<file path="src/rtl/mod_arith_pkg.sv">
// Shared definitions for the modular arithmetic datapath blocks (add/sub today, multipliers later).
// Holds the op encoding and the legality check for a (WIDTH, MODULUS) pair.
package mod_arith_pkg;

  localparam logic OP_ADD = 1'b0;
  localparam logic OP_SUB = 1'b1;

  // Upper width bound keeps 2^width representable in a longint.
  function automatic bit mod_params_ok(input int width, input longint modulus);
    return (width >= 2) && (width <= 62) &&
           (modulus >= 2) && (modulus <= (longint'(1) << width));
  endfunction

endpackage

</file>
<file path="src/rtl/mod_addsub_pipe_if.sv">
// Operand/result handshake bundle for mod_addsub_pipe.
// master drives operands and out_ready; slave is the pipeline itself.
interface mod_addsub_pipe_if #(
  parameter int WIDTH = 4
);
  logic             s;
  logic [WIDTH-1:0] x;
  logic [WIDTH-1:0] y;
  logic             in_valid;
  logic             in_ready;
  logic [WIDTH-1:0] z;
  logic             err;
  logic             out_valid;
  logic             out_ready;

  modport master (
    output s, x, y, in_valid, out_ready,
    input  in_ready, z, err, out_valid
  );

  modport slave (
    input  s, x, y, in_valid, out_ready,
    output in_ready, z, err, out_valid
  );
endinterface

</file>
<file path="src/rtl/mod_pipe_slot.sv">
// Single valid/ready register slot carrying a DW-bit payload.
// Latency: 1 cycle. Backpressure: accepts when empty or when downstream takes the held word.
// Held payload stays stable while out_vld is high and out_rdy is low.
module mod_pipe_slot #(
  parameter int DW = 8
) (
  input  logic          clk,
  input  logic          rst_n,
  input  logic          in_vld,
  output logic          in_rdy,
  input  logic [DW-1:0] in_dat,
  output logic          out_vld,
  input  logic          out_rdy,
  output logic [DW-1:0] out_dat
);

  assign in_rdy = !out_vld || out_rdy;

  always_ff @(posedge clk or negedge rst_n) begin
    if (!rst_n) begin
      out_vld <= 1'b0;
      out_dat <= '0;
    end else if (in_rdy) begin
      out_vld <= in_vld;
      if (in_vld) begin
        out_dat <= in_dat;
      end
    end
  end

endmodule

</file>
<file path="src/rtl/mod_addsub_pipe.sv">
// Modular add/subtract z = (x +/- y) mod MODULUS; MOD_ADDSUB_RANGE_CHECK_EN adds an operand range flag on err.
// Latency: 3 cycles accept-to-out_valid, one result per cycle when unstalled.
// Backpressure: three valid/ready slots, bubbles collapse; in_ready is combinational from out_ready only.
module mod_addsub_pipe
  import mod_arith_pkg::*;
#(
  parameter int WIDTH   = 4,
  parameter int MODULUS = 15
) (
  input logic              clk,
  input logic              rst_n,
  mod_addsub_pipe_if.slave io
);

  if (!mod_params_ok(WIDTH, MODULUS)) begin : g_bad_params
    $fatal(1, "mod_addsub_pipe: illegal WIDTH/MODULUS pair");
  end

  localparam logic [WIDTH:0]   M_T = (WIDTH+1)'(MODULUS);
  localparam logic [WIDTH+1:0] M_C = (WIDTH+2)'(MODULUS);

`ifdef MOD_ADDSUB_RANGE_CHECK_EN
  localparam int FW = 1;
`else
  localparam int FW = 0;
`endif

  localparam int P1 = 1 + (WIDTH + 1) + FW;
  localparam int P2 = 1 + (WIDTH + 1) + (WIDTH + 2) + FW;
  localparam int P3 = WIDTH + FW;

  logic          v1, v2, v3;
  logic          rdy2, rdy3;
  logic [P1-1:0] d1_in, d1;
  logic [P2-1:0] d2_in, d2;
  logic [P3-1:0] d3_in, d3;

  // Stage 1: raw sum, or difference whose top bit is the borrow.
  logic [WIDTH:0] t_in;

  always_comb begin
    if (io.s == OP_SUB) begin
      t_in = {1'b0, io.x} - {1'b0, io.y};
    end else begin
      t_in = {1'b0, io.x} + {1'b0, io.y};
    end
  end

  // Stage 2: correction candidate, one extra bit so t + M cannot wrap.
  logic             op1;
  logic [WIDTH:0]   t1;
  logic [WIDTH+1:0] c_in;

  always_comb begin
    if (op1 == OP_SUB) begin
      c_in = {1'b0, t1} + M_C;
    end else begin
      c_in = {1'b0, t1} - M_C;
    end
  end

  // Stage 3: pick corrected or raw value; M = 2^WIDTH reduces to carry-out.
  logic             op2;
  logic [WIDTH:0]   t2;
  logic [WIDTH+1:0] c2;
  logic             take_c;
  logic [WIDTH-1:0] z_in;
  logic [WIDTH-1:0] z3;

  always_comb begin
    if (op2 == OP_SUB) begin
      take_c = t2[WIDTH];
    end else begin
      take_c = (t2 >= M_T);
    end
    z_in = WIDTH'(take_c ? c2 : {1'b0, t2});
  end

`ifdef MOD_ADDSUB_RANGE_CHECK_EN
  logic f_in, f1, f2, f3;

  assign f_in        = ({1'b0, io.x} >= M_T) || ({1'b0, io.y} >= M_T);
  assign d1_in       = {io.s, t_in, f_in};
  assign {op1, t1, f1} = d1;
  assign d2_in       = {op1, t1, c_in, f1};
  assign {op2, t2, c2, f2} = d2;
  assign d3_in       = {z_in, f2};
  assign {z3, f3}    = d3;
  assign io.err      = f3;
`else
  assign d1_in       = {io.s, t_in};
  assign {op1, t1}   = d1;
  assign d2_in       = {op1, t1, c_in};
  assign {op2, t2, c2} = d2;
  assign d3_in       = z_in;
  assign z3          = d3;
  assign io.err      = 1'b0;
`endif

  mod_pipe_slot #(.DW(P1)) u_slot1 (
    .clk     (clk),
    .rst_n   (rst_n),
    .in_vld  (io.in_valid),
    .in_rdy  (io.in_ready),
    .in_dat  (d1_in),
    .out_vld (v1),
    .out_rdy (rdy2),
    .out_dat (d1)
  );

  mod_pipe_slot #(.DW(P2)) u_slot2 (
    .clk     (clk),
    .rst_n   (rst_n),
    .in_vld  (v1),
    .in_rdy  (rdy2),
    .in_dat  (d2_in),
    .out_vld (v2),
    .out_rdy (rdy3),
    .out_dat (d2)
  );

  mod_pipe_slot #(.DW(P3)) u_slot3 (
    .clk     (clk),
    .rst_n   (rst_n),
    .in_vld  (v2),
    .in_rdy  (rdy3),
    .in_dat  (d3_in),
    .out_vld (v3),
    .out_rdy (io.out_ready),
    .out_dat (d3)
  );

  assign io.z         = z3;
  assign io.out_valid = v3;

endmodule
</file>
<file path="src/flat_wrapper.sv">
// flat-port wrapper written by rule: the top's interface ports become plain ports
module mod_addsub_pipe_flat import mod_arith_pkg::*;
#(
  parameter int WIDTH   = 4,
  parameter int MODULUS = 15
)
  (clk, rst_n, io_s, io_x, io_y, io_in_valid, io_out_ready, io_in_ready, io_z, io_err, io_out_valid);
  mod_addsub_pipe_if #(.WIDTH(WIDTH)) io_i ();
  input logic clk;
  input logic rst_n;
  input wire logic [$bits(io_i.s)-1:0] io_s;
  input wire logic [$bits(io_i.x)-1:0] io_x;
  input wire logic [$bits(io_i.y)-1:0] io_y;
  input wire logic [$bits(io_i.in_valid)-1:0] io_in_valid;
  input wire logic [$bits(io_i.out_ready)-1:0] io_out_ready;
  output wire logic [$bits(io_i.in_ready)-1:0] io_in_ready;
  output wire logic [$bits(io_i.z)-1:0] io_z;
  output wire logic [$bits(io_i.err)-1:0] io_err;
  output wire logic [$bits(io_i.out_valid)-1:0] io_out_valid;
  assign io_i.s = io_s;
  assign io_i.x = io_x;
  assign io_i.y = io_y;
  assign io_i.in_valid = io_in_valid;
  assign io_i.out_ready = io_out_ready;
  assign io_in_ready = io_i.in_ready;
  assign io_z = io_i.z;
  assign io_err = io_i.err;
  assign io_out_valid = io_i.out_valid;
  mod_addsub_pipe #(.WIDTH(WIDTH), .MODULUS(MODULUS)) u_core (.clk(clk), .rst_n(rst_n), .io(io_i));
endmodule
</file>
<file path="config.mk">
export PLATFORM = ihp-sg13g2
export DESIGN_NAME = mod_addsub_pipe_flat
export DESIGN_NICKNAME = d
export VERILOG_FILES = /design/src/rtl/mod_arith_pkg.sv /design/src/rtl/mod_addsub_pipe_if.sv /design/src/rtl/mod_pipe_slot.sv /design/src/rtl/mod_addsub_pipe.sv /design/src/flat_wrapper.sv
export SDC_FILE = /design/constraint.sdc
export NUM_CORES = 1
export LEC_CHECK = 0
export BUFFER_PORTS_ARGS = -buffer_cell sg13g2_buf_2
export CORE_MARGIN = 20
export CORE_UTILIZATION = 57
export DETAILED_ROUTE_END_ITERATION = 7
export PLACE_DENSITY = 0.89
export SLEW_MARGIN = 0
export SYNTH_ARGS = -nofsm -noshare
export SYNTH_HDL_FRONTEND = slang
export SYNTH_HIERARCHICAL = 1
export SYNTH_SLANG_ARGS = --single-unit
</file>
<file path="constraint.sdc">
create_clock -name clk -period 1 [get_ports clk]
set_input_delay 0.1 -clock clk [delete_from_list [all_inputs] [get_ports clk]]
set_output_delay 0.1 -clock clk [all_outputs]
set_load 0.01 [all_outputs]
</file>
---- Word level (Yosys, flattened, before mapping) ----
Index checks and enable logic that the tools add are counted.
operators by class
  magnitude comparators ................... 1
  mux-type cells .......................... 4
  reduce and logical (&&, ||, !) cells .... 9
  add/sub/neg operators ................... 4
operators with widths
  operator             count
  $add 5x4->6 const B  1
  $mux 6               1
  $reduce_and 2->1     3
  $sub 5x4->6 const B  1
  $add 4x4->5          1
  $ge 5x4->1 const B   1
  $mux 5               1
  $sub 4x4->5          1
  $mux 4               1
  $logic_not 1->1      3
  $logic_or 1x1->1     3
  $mux 1               1
word-level totals
  register bits ........................... 25
  logic and storage cells ................. 24
  output and inout port bits .............. 7

---- Logic depth before layout (Yosys ltp) ----
Gate-level depths: netlist (run 1).
  depth in word-level cells ............... 5
  depth in mapped cells ................... 7
  gate-level depth less buffers ........... 7

---- Modules after synthesis ----
The synthesis (run 1) kept the hierarchy.
by module, submodules not included
  module                           area each (um2)  cells an instance  instances  seq. area each (um2)
  mod_pipe_slot at u_core.u_slot2  916.3            29                 1          636.9
  mod_addsub_pipe                  711.2            66                 1          0.0
  mod_pipe_slot at u_core.u_slot1  486.3            16                 1          342.9
  mod_pipe_slot at u_core.u_slot3  352.0            12                 1          244.9

---- Worst setup path after synthesis (run 1) ----
No wires, ideal clock.
  kind .................................... reg-to-reg
  start ................................... register u_core.u_slot1.out_dat[0]
  end ..................................... register u_core.u_slot2.out_dat[4]
  buffers on the path ..................... 0
  period minus slack after synthesis ...... 0.906 ns
  slack ................................... 0.094 ns
  stages on the path, launching flop included .. 6
  library setup time ...................... 0.122 ns
  arrival time ............................ 0.784 ns
  path through ............................ dfrbpq_1 -> nor3_1 -> nor2b_1 -> a22oi_1 -> xor2_1 -> mux2_1
on the way
  longest elaborated chain between the ends .. 2
  elaborated cells between the ends (all ways) .. 3
  classes of those cells .................. 2 x add/sub; 1 x mux
RTL lines
  item                                        line                                          RTL
  start, declared                             mod_pipe_slot.sv:14                           output logic [DW-1:0] out_dat
  start signal, assigned                      mod_pipe_slot.sv:26                           out_dat <= in_dat;
  $sub 5x4->6 or $add 5x4->6 (tied branches)  mod_addsub_pipe.sv:58, mod_addsub_pipe.sv:56
  $mux 6 (*)                                  mod_addsub_pipe.sv:55                         if (op1 == OP_SUB) begin
  named net u_core.c_in[4]                    mod_addsub_pipe.sv:52                         logic [WIDTH+1:0] c_in;
  end signal, assigned                        mod_pipe_slot.sv:26
  end, declared                               mod_pipe_slot.sv:14
The timed path passes the listed nets; every way through them passes the cells marked *.
A chain may end at the register's enable or synchronous reset.

---- Worst setup path in the final report (run 1) ----
  start ................................... register u_core.u_slot3.out_vld
  end ..................................... output io_in_ready
on the way
  longest elaborated chain between the ends .. 4
RTL lines
  item                    line                   RTL
  start, declared         mod_pipe_slot.sv:12    output logic out_vld,
  start signal, assigned  mod_pipe_slot.sv:24    out_vld <= in_vld;
  $logic_not 1->1         mod_pipe_slot.sv:17    assign in_rdy = !out_vld || out_rdy;
  $logic_or 1x1->1        mod_pipe_slot.sv:17
  named net u_core.rdy3   mod_addsub_pipe.sv:33  logic rdy2, rdy3;
  $logic_or 1x1->1        mod_pipe_slot.sv:17
  named net u_core.rdy2   mod_addsub_pipe.sv:33
  $logic_or 1x1->1        mod_pipe_slot.sv:17
  end, declared           flat_wrapper.sv:16     output wire logic [$bits(io_i.in_ready)-1:0] io_in_ready;
The timed path passes the listed nets, and every way through them passes these cells.

==> qor.yml, run 1 <==
status: "finished clean"
syn2layout_area_growth_pct: 12.6
syn_inst: 112
fill_cells: 142
die-height_um: 103
nNetsFinal: 159
drt-metal2-wl_um: 1730
clock_path_buffers: 2
period_needed_ns: 0.915
clock_latency_ns: 0.19
coreArea_mm2: 0.00354
gr-usage-all-layers_pct: 4.36
max_freq_mhz: 1090
power_density_mw_per_mm2: 1070
place_congestion: 0.537
ff2ff_path_depth: 5
postLayoutCellArea_mm2: 0.00254
port_buffers: 18
worst-endpoint-arrival_ns: 0.81
wire_per_inst_um: 21.5
numCtsBuffers: 5
regArea_mm2: 0.00113
multi_input_area_mm2: 0.00105
dr_total_vias: 827
critical_path_class: "reg -> out"
finalHoldViolCount: 0
whs_path_depth: 2
routed-wl-metal4_um: 40
drt-pass1-iter-count: 4
critPathLaunchType: "flop"
gr-total-overflow: 0
grt_pass1_wl_um: 5020
grt_pass1_vias: 822
cts_tree: "done"
yosysWarningCount: 7
syn_avg_cell_area_um2: 20.1
worstMarginPinSlew_ns: 0.191
fin_skew_ns: 0.00353
vias_per_cell: 5.70
ant_nets: 0
crit_required_ns: 0.90
grt_max_degree: 9
relSlewSlack_pct: 92.4
peakVddDrop_mv: 3.10
htreeDepth: 2
critPathCaptureType: "output port"
drc: 0
antenna_found_initial: 0
holdBufCountCts: 0
row_count: 15
critPathMaxFanout: 3
maxCapViolations: 0
syn_area_mm2: 0.00225
design.die.area_mm2: 0.0106
final-setup-viol-count: 0
hp-class: "in -> reg"
finalCritPeriodShare_pct: 91.5
final_max_slew_viol_count: 0
route.metal3.wl_um: 1340
io_pins: 20
cts-root-buf: "buf_2"
path_clk_slew_ns: 0.06
n_antenna_cell: 0
floorplan.initialDensity_pct: 63.7
synth_nets: 125
rsz0062_at_grt: "no"
nWellTaps: 0
placed_area_mm2: 0.00248
die_w_um: 103
power_leakage_nw: 83.4
drive_above_1_share_pct: 26.9
drv_fanout: 0
postRouteWirelength_um: 3110
whs_ns: 0.0699
drt-initial-drc-count: 76
place_hpwl_um: 2540
cts_sinks: 23
==> registers in the layout (all words and copies together), names as in the netlist <==
signal,cells
u_core/u_slot2/out_vld,1
u_core/u_slot1/out_dat,6
u_core/u_slot2/out_dat,10
u_core/u_slot3/out_dat,4
u_core/u_slot3/out_vld,1
u_core/u_slot1/out_vld,1
==> path summary, 6_finish.rpt <==
kind | start | end | slack, ns
max reg2reg | u_core/u_slot2/out_dat[8] | u_core/u_slot3/out_dat[1] | 0.09
min reg2reg | u_core/u_slot2/out_vld | u_core/u_slot3/out_vld | 0.32
max | u_core/u_slot3/out_vld | io_in_ready | 0.09
min in group asynchronous | rst_n | u_core/u_slot3/out_vld | 0.12
max in group asynchronous | rst_n | u_core/u_slot2/out_dat[10] | 0.65
min | io_in_valid | u_core/u_slot1/out_vld | 0.07
==> where the power goes <==
group / total, W / internal (W) / switching, W
registers: 0.00180 / 0.00166 / 0.000148
logic: 0.000644 / 0.000411 / 0.000234
clock network: 0.000274 / 0.000103 / 0.000171
total: 0.00272 / 0.00217 / 0.000553
==> timing repair <==
item / 4_1_cts / 5_1_grt
setup endpoints to repair: 1 / 0
setup buffers: 0 / 0
gates resized for setup: 1 / 0
==> layout by cell type, fill, tap and decap left out <==
cell	n
a21oi_1	2
a21oi_2	4
a221oi_1	1
a22oi_1	1
and2_1	2
and3_1	1
buf_1	10
buf_2	23
buf_8	1
dfrbpq_1	23
inv_1	7
inv_2	1
mux2_1	21
mux2_2	2
nand2_1	2
nand2_2	4
nand2b_1	3
nand2b_2	3
nand4_1	1
nor2_1	7
nor2b_1	3
nor2b_2	1
nor3_1	4
nor4_1	1
o21ai_1	1
or2_1	1
tielo	1
xnor2_1	12
xor2_1	2
==> through the flow <==
step                      instances  total power [W]  setup TNS, ns  util (%)  setup slack [ns]
after floorplan                 112          0.00226              0         -            0.0987
after global placement          139          0.00244      -0.000502      70.2         -0.000502
after detailed placement        139          0.00248        -0.0848      70.2           -0.0645
after CTS                       145          0.00275              0      71.7            0.0667
after global routing            145          0.00284              0      71.7           0.00715
final                           145          0.00272              0      71.7            0.0852
==> critical path: stages (launching register included) <==
cell,delay (ns)
dfrbpq_1,0.20
nand2b_2,0.06
nand2b_2,0.13
nand2b_2,0.13
buf_2,0.09
==> per-layer routing <==
metal	vias to the layer above	part of all wire, %	track usage [%]
Metal1	460	-	-
Metal2	357	56	11.2
Metal3	10	43	6.78
Metal4	0	1.3	0
Metal5	-	0	0
==> final cells by class <==
| type | instances | area share [%] |
|---|---|---|
| Clock inverter | 1 | 0.215 |
| Timing Repair Buffer | 29 | 10.2 |
| Tie cell | 1 | 0.286 |
| Multi-Input combinational cell | 79 | 41.5 |
| Inverter | 7 | 1.57 |
| Sequential cell | 23 | 44.4 |
| Clock buffer | 5 | 1.79 |
Note: power is estimated with default switching activity, not from simulation.
==> run 2: changes to the inputs <==
--- a/config.mk
+++ b/config.mk
@@ -5,9 +5,10 @@
 export SDC_FILE = /design/constraint.sdc
 export NUM_CORES = 1
 export LEC_CHECK = 0
-export BUFFER_PORTS_ARGS = -buffer_cell sg13g2_buf_2
+export BUFFER_PORTS_ARGS = -buffer_cell sg13g2_buf_4
 export CORE_MARGIN = 20
 export CORE_UTILIZATION = 57
+export CTS_CLUSTER_SIZE = 5
 export DETAILED_ROUTE_END_ITERATION = 7
 export PLACE_DENSITY = 0.89
 export SLEW_MARGIN = 0
==> run 2 against run 1 <==
Compared with the run above: utilization up 2.1 points; combinational power up 5.1%; critical path depth up 1; fmax down 3.8%; clock skew down 0.0011 ns; non-clock buffer count down 2; setup slack worse by 0.036 ns; total power up 1.7%; via count down 1.8%; sequential power about the same; clock-buffer cell count unchanged; cell area up 2.9%.
==> qor.yml, run 2 (same netlist as run 1, synthesis figures left out) <==
routed-wl-metal4_um: 22
power_w: 0.00277
finalCritPeriodShare_pct: 95.1
timing.rr.start: "u_core/u_slot2/out_dat[8]"
gr-usage-metal4_pct: 0
grt_pass1_vias: 877
cts-root-buf: "buf_2"
drc: 0
worst-endpoint-arrival_ns: 1.03
syn2layout_area_growth_pct: 15.8
final-setup-viol-count: 0
worstMarginPinSlew_ns: 0.224
clock_path_buffers: 2
drv_fanout: 0
antenna_found_initial: 0
hp-start: "io_in_valid"
clock_latency_ns: 0.19
finalHoldViolCount: 0
gr-usage-all-layers_pct: 4.31
io_pins: 20
ant_nets: 0
final_max_slew_viol_count: 0
route.metal3.wl_um: 1260
min_to: "u_core/u_slot1/out_vld"
regToRegSetupSlack_ns: 0.05
maxCapViolations: 0
crit_required_ns: 1.08
holdBufCountCts: 0
layout_common_cells: "mux2_1, dfrbpq_1, buf_4"
postRouteWirelength_um: 3010
floorplan.initialDensity_pct: 63.7
drt-metal2-wl_um: 1720
postLayoutCellArea_mm2: 0.00261
port_buffers: 18
ff2ff_path_depth: 5
wire_per_inst_um: 21.0
fin_skew_ns: 0.00244
grt_pass1_wl_um: 5100
placed_area_mm2: 0.00255
drt-pass1-iter-count: 4
busiest_layer: "Metal2"
nNetsFinal: 157
design.die.area_mm2: 0.0106
use_metal3_pct: 6.61
status: "finished clean"
setup_slack_ns: 0.0494
critPathCaptureType: "flop"
power_density_mw_per_mm2: 1060
power_leakage_nw: 80.4
hp-class: "in -> reg"
htreeDepth: 2
critical_path_class: "reg -> reg"
place_congestion: 0.539
nWellTaps: 0
critPathLaunchType: "flop"
rsz0062_at_grt: "no"
gr-total-overflow: 0
grt_max_degree: 9
grtUsagemetal2_pct: 11.2
coreArea_mm2: 0.00354
pre_cts_ws_ns: -0.0259
dr_total_vias: 812
die_w_um: 103
place_hpwl_um: 2480
postCtsSetupBuffers: 0
r2r_end: "u_core/u_slot3/out_dat[3]"
cts_sinks: 23
cts_tree: "done"
die-height_um: 103
drive_above_1_share_pct: 28.7
path_clk_slew_ns: 0.06
vias_per_cell: 5.68
largest-register: "u_core/u_slot2/out_dat"
numCtsBuffers: 5
drt-initial-drc-count: 39
period_needed_ns: 0.951
largest_reg_flops: 10
top_regs: "u_core/u_slot2/out_dat x10, u_core/u_slot1/out_dat x6, u_core/u_slot3/out_dat x4"
peakVddDrop_mv: 8.32
relSlewSlack_pct: 91.1
max_freq_mhz: 1050
critPathMaxFanout: 4
n_antenna_cell: 0
row_count: 15
whs_path_depth: 2
## run 2: cell types whose count changed in the layout (fill, tap and decap cells not counted)
cell / delta
buf_2: -17
buf_1: -2
buf_8: -1
dfrbpq_2: +2
buf_4: +18
dfrbpq_1: -2
## run 2: worst max-delay path by stage
stage | from | to | slack, ns | cells past startpoint
6_report | u_core/u_slot2/out_dat[8] | u_core/u_slot3/out_dat[3] | 0.05 | 5
5_1_grt | u_core/u_slot3/out_vld | u_core/u_slot1/out_dat[0] | 0.003 | 5
4_1_cts | u_core/u_slot2/out_dat[8] | u_core/u_slot3/out_dat[3] | 0.03 | 5
3_5_place_dp | io_y[1] | u_core/u_slot1/out_dat[4] | -0.03 | 8
3_3_place_gp | io_s | u_core/u_slot1/out_dat[4] | 0.01 | 8
2_1_floorplan | u_core/u_slot3/out_vld | u_core/u_slot1/out_dat[0] | 0.1 | 5
## run 2: layout make-up
cell class,instances,area [µm²]
repair buffers,27,328
clock buffers,5,45.4
fillers,133,929
clock inverters,1,5.44
multi-input cells,79,1050
flip-flops and latches,23,1130
tie cells,1,7.26
inverters,7,39.9
## run 2: critical path, stage by stage, from the launching register on
cell	delay, ns
dfrbpq_2	0.20
nor2b_1	0.10
nand4_1	0.14
nor2b_2	0.14
mux2_1	0.14
mux2_1	0.12
## run 2: layer usage
layer | part of all wire [%] | vias to the layer above
Metal1 | - | 458
Metal2 | 57 | 346
Metal3 | 42 | 8
Metal4 | 0.73 | 0
Metal5 | 0 | -
## run 2: timing repair
| action | 4_1_cts | 5_1_grt |
|---|---|---|
| endpoints found under the setup margin | 1 | 9 |
| gates resized for setup | 1 | 2 |
| pin swaps | 0 | 1 |
## run 2: power breakdown
group          internal (W)  switching [W]
Combinational      0.000450       0.000227
Clock              0.000103       0.000170
Sequential          0.00166       0.000158
## run 2: stage by stage
stage / cells / hold slack, ns / utilization, % / setup TNS [ns]
after floorplan: 112 / 0.197 / - / 0
after global placement: 137 / 0.265 / 72.1 / 0
after detailed placement: 137 / 0.271 / 72.1 / -0.0275
after CTS: 143 / 0.0629 / 73.6 / 0
after global routing: 143 / 0.0538 / 73.7 / 0
final: 143 / 0.0716 / 73.7 / 0
==> run 3: changes to the inputs <==
--- a/config.mk
+++ b/config.mk
@@ -7,12 +7,13 @@
 export LEC_CHECK = 0
 export BUFFER_PORTS_ARGS = -buffer_cell sg13g2_buf_4
 export CORE_MARGIN = 20
-export CORE_UTILIZATION = 57
+export CORE_UTILIZATION = 56
 export CTS_CLUSTER_SIZE = 5
 export DETAILED_ROUTE_END_ITERATION = 7
-export PLACE_DENSITY = 0.89
+export PLACE_DENSITY = 0.88
+export RECOVER_POWER = 50
+export SETUP_SLACK_MARGIN = 0.5
 export SLEW_MARGIN = 0
 export SYNTH_ARGS = -nofsm -noshare
 export SYNTH_HDL_FRONTEND = slang
-export SYNTH_HIERARCHICAL = 1
 export SYNTH_SLANG_ARGS = --single-unit
==> run 3 against run 2 <==
Compared with the run above: global-route usage up 1.2 points; critical path type unchanged; largest power group unchanged; non-clock buffer count grew 39; via count is 43% higher.
==> qor.yml, run 3 <==
largest-register: "u_core.u_slot2.out_dat"
gr-total-overflow: 0
drt-pass1-iter-count: 4
pwr-share-clk_pct: 10.5
clock_path_buffers: 2
synthMuxAreaShare_pct: 12.5
grt_pass1_wl_um: 6630
mostFrequentLayoutCell: "buf_1"
synth_comb_area_leader: "simple AND/OR/NAND/NOR gates"
status: "finished clean"
layout_common_cells: "buf_1, mux2_1, dfrbpq_1"
dr_total_vias: 1165
final_max_slew_viol_count: 0
synth_compound_area_share_pct: 9.09
seq_area_frac_synth_pct: 48.7
hp-class: "in -> reg"
top_regs: "u_core.u_slot2.out_dat x10, u_core.u_slot1.out_dat x6, u_core.u_slot3.out_dat x4"
row_count: 16
peakVddDrop_mv: 4.71
cp_slowest_cell: "dfrbpq_1"
wire_per_inst_um: 21.3
place_hpwl_um: 3130
max_stage_delay_ns: 0.21
cts-root-buf: "buf_2"
critical_path_class: "reg -> reg"
relSlewSlack_pct: 91.4
synth_ff_type: "dfrbpq_1"
coreArea_mm2: 0.00386
max_freq_mhz: 1020
p_comb_share_pct: 29.7
crit_required_ns: 1.09
rsz0062_at_grt: "yes"
largest_reg_flops: 10
grt_pass1_vias: 1134
syn_area_mm2: 0.00232
yosysTopAreaCell: "dfrbpq_1"
yosysTopAreaCellShare_pct: 48.7
worstMarginPinSlew_ns: 0.217
synth.area.top_cells: "dfrbpq_1, mux2_1, xnor2_1"
finish.utilization_pct: 81.2
fin_skew_ns: 0.00773
port_buffers: 18
regArea_mm2: 0.00114
syn_avg_cell_area_um2: 17.4
cts_tree: "done"
cp.buffers_inverters: 2
grt_max_degree: 9
die_w_um: 104
nNetsFinal: 215
floorplan.initialDensity_pct: 60.0
drv_fanout: 0
postRouteWirelength_um: 4320
drt-initial-drc-count: 70
seqPwrFrac_pct: 59.9
nWellTaps: 0
ant_nets: 0
cts_sinks: 23
synth_xor_area_share_pct: 7.52
htreeDepth: 2
vias_per_cell: 5.74
synth-simple-area-share_pct: 18.9
synth_commonest_cells: "dfrbpq_1, mux2_1, nand2_1"
numCtsBuffers: 5
drive_above_1_share_pct: 28.6
maxCapViolations: 0
gr-usage-all-layers_pct: 5.47
design.die.area_mm2: 0.0109
path_clk_slew_ns: 0.07
critPathLaunchType: "flop"
fill_cells: 135
tns_ns: 0
clock_latency_ns: 0.20
critPathCaptureType: "flop"
syn_inst: 133
finalCritPeriodShare_pct: 98.2
finalHoldViolCount: 0
power_density_mw_per_mm2: 964
p_int_w: 0.00235
final-setup-viol-count: 0
whs_ns: 0.0834
n_antenna_cell: 0
ys_types: 28
worst-endpoint-arrival_ns: 1.07
critical_path.top_delay_family: "simple AND/OR/NAND/NOR gates"
syn2layout_area_growth_pct: 35.3
crit_path_cell_trace: "inv_1, nor2_2, nor2b_2, buf_1, nor2b_1, a21o_1, or4_1"
period_needed_ns: 0.982
yosysWarningCount: 1
die-height_um: 104
ys_ff_latch: 23
critPathMaxFanout: 3
multi_input_area_mm2: 0.00118
synth_nets: 146
power_leakage_nw: 74.4
p_sw_w: 0.000667
antenna_found_initial: 0
io_pins: 20
place_congestion: 0.526
drc: 0
switching_share_pct: 22.1
post-synth-top-count-cell: "dfrbpq_1"
## run 3: what timing repair did
item,in CTS,in global routing
setup buffers,18,6
pin swaps,7,5
setup endpoints to repair,28,29
hold buffers,0,0
hold endpoints to repair,0,0
gates resized for setup,18,7
## run 3: per-layer routing
layer	wire length (µm)	track usage [%]	vias to the layer above
Metal5	0	0	-
Metal4	157	0	0
Metal3	1630	7.33	34
Metal2	2530	15.7	519
Metal1	-	-	612
## run 3: area by class of cell
class	instances	share of cell area [%]
inverters	7	1.33
flip-flops and latches	23	36.4
clock inverters	1	0.174
multi-input cells	98	37.6
repair buffers	66	22.4
tie cells	1	0.232
clock buffers	7	1.91
## run 3: final timing paths
check	from	end	slack, ns	cells after the start
setup / recovery	u_core.u_slot1.out_vld	u_core.u_slot1.out_dat[4]	0.02	7
hold / removal	io_in_valid	u_core.u_slot1.out_vld	0.08	2
setup reg to reg	u_core.u_slot1.out_vld	u_core.u_slot1.out_dat[4]	0.02	7
hold reg to reg	u_core.u_slot2.out_dat[2]	u_core.u_slot2.out_dat[2]	0.31	2
max in group asynchronous	rst_n	u_core.u_slot2.out_dat[9]	0.54	2
min in group asynchronous	rst_n	u_core.u_slot2.out_dat[0]	0.16	1
## run 3: through the flow
step	cells	power (W)	area (µm²)	setup slack, ns
floorplan	133	0.00223	2420	-0.0813
finish	203	0.00302	3130	0.0177
global route	203	0.00316	3130	-0.0516
CTS	197	0.00297	3080	0.0480
global placement	171	0.00245	2780	-0.0896
detailed placement	171	0.00249	2780	-0.164
## run 3: logic make-up after synthesis
group,after synthesis
buffers and inverters,11
XOR/XNOR,12
flip-flops,23
other,1
AO/OA/AOI/OAI,21
AND/OR/NAND/NOR,49
multiplexers,16
## run 3: power by group through the flow
stage	clock network, W	registers (W)	logic [W]
final	0.000317	0.00181	0.000896
after global routing	0.000361	0.00183	0.000972
after CTS	0.000321	0.00179	0.000860
after global placement	0	0.00179	0.000665
after floorplan	0	0.00177	0.000458
after detailed placement	0	0.00180	0.000690
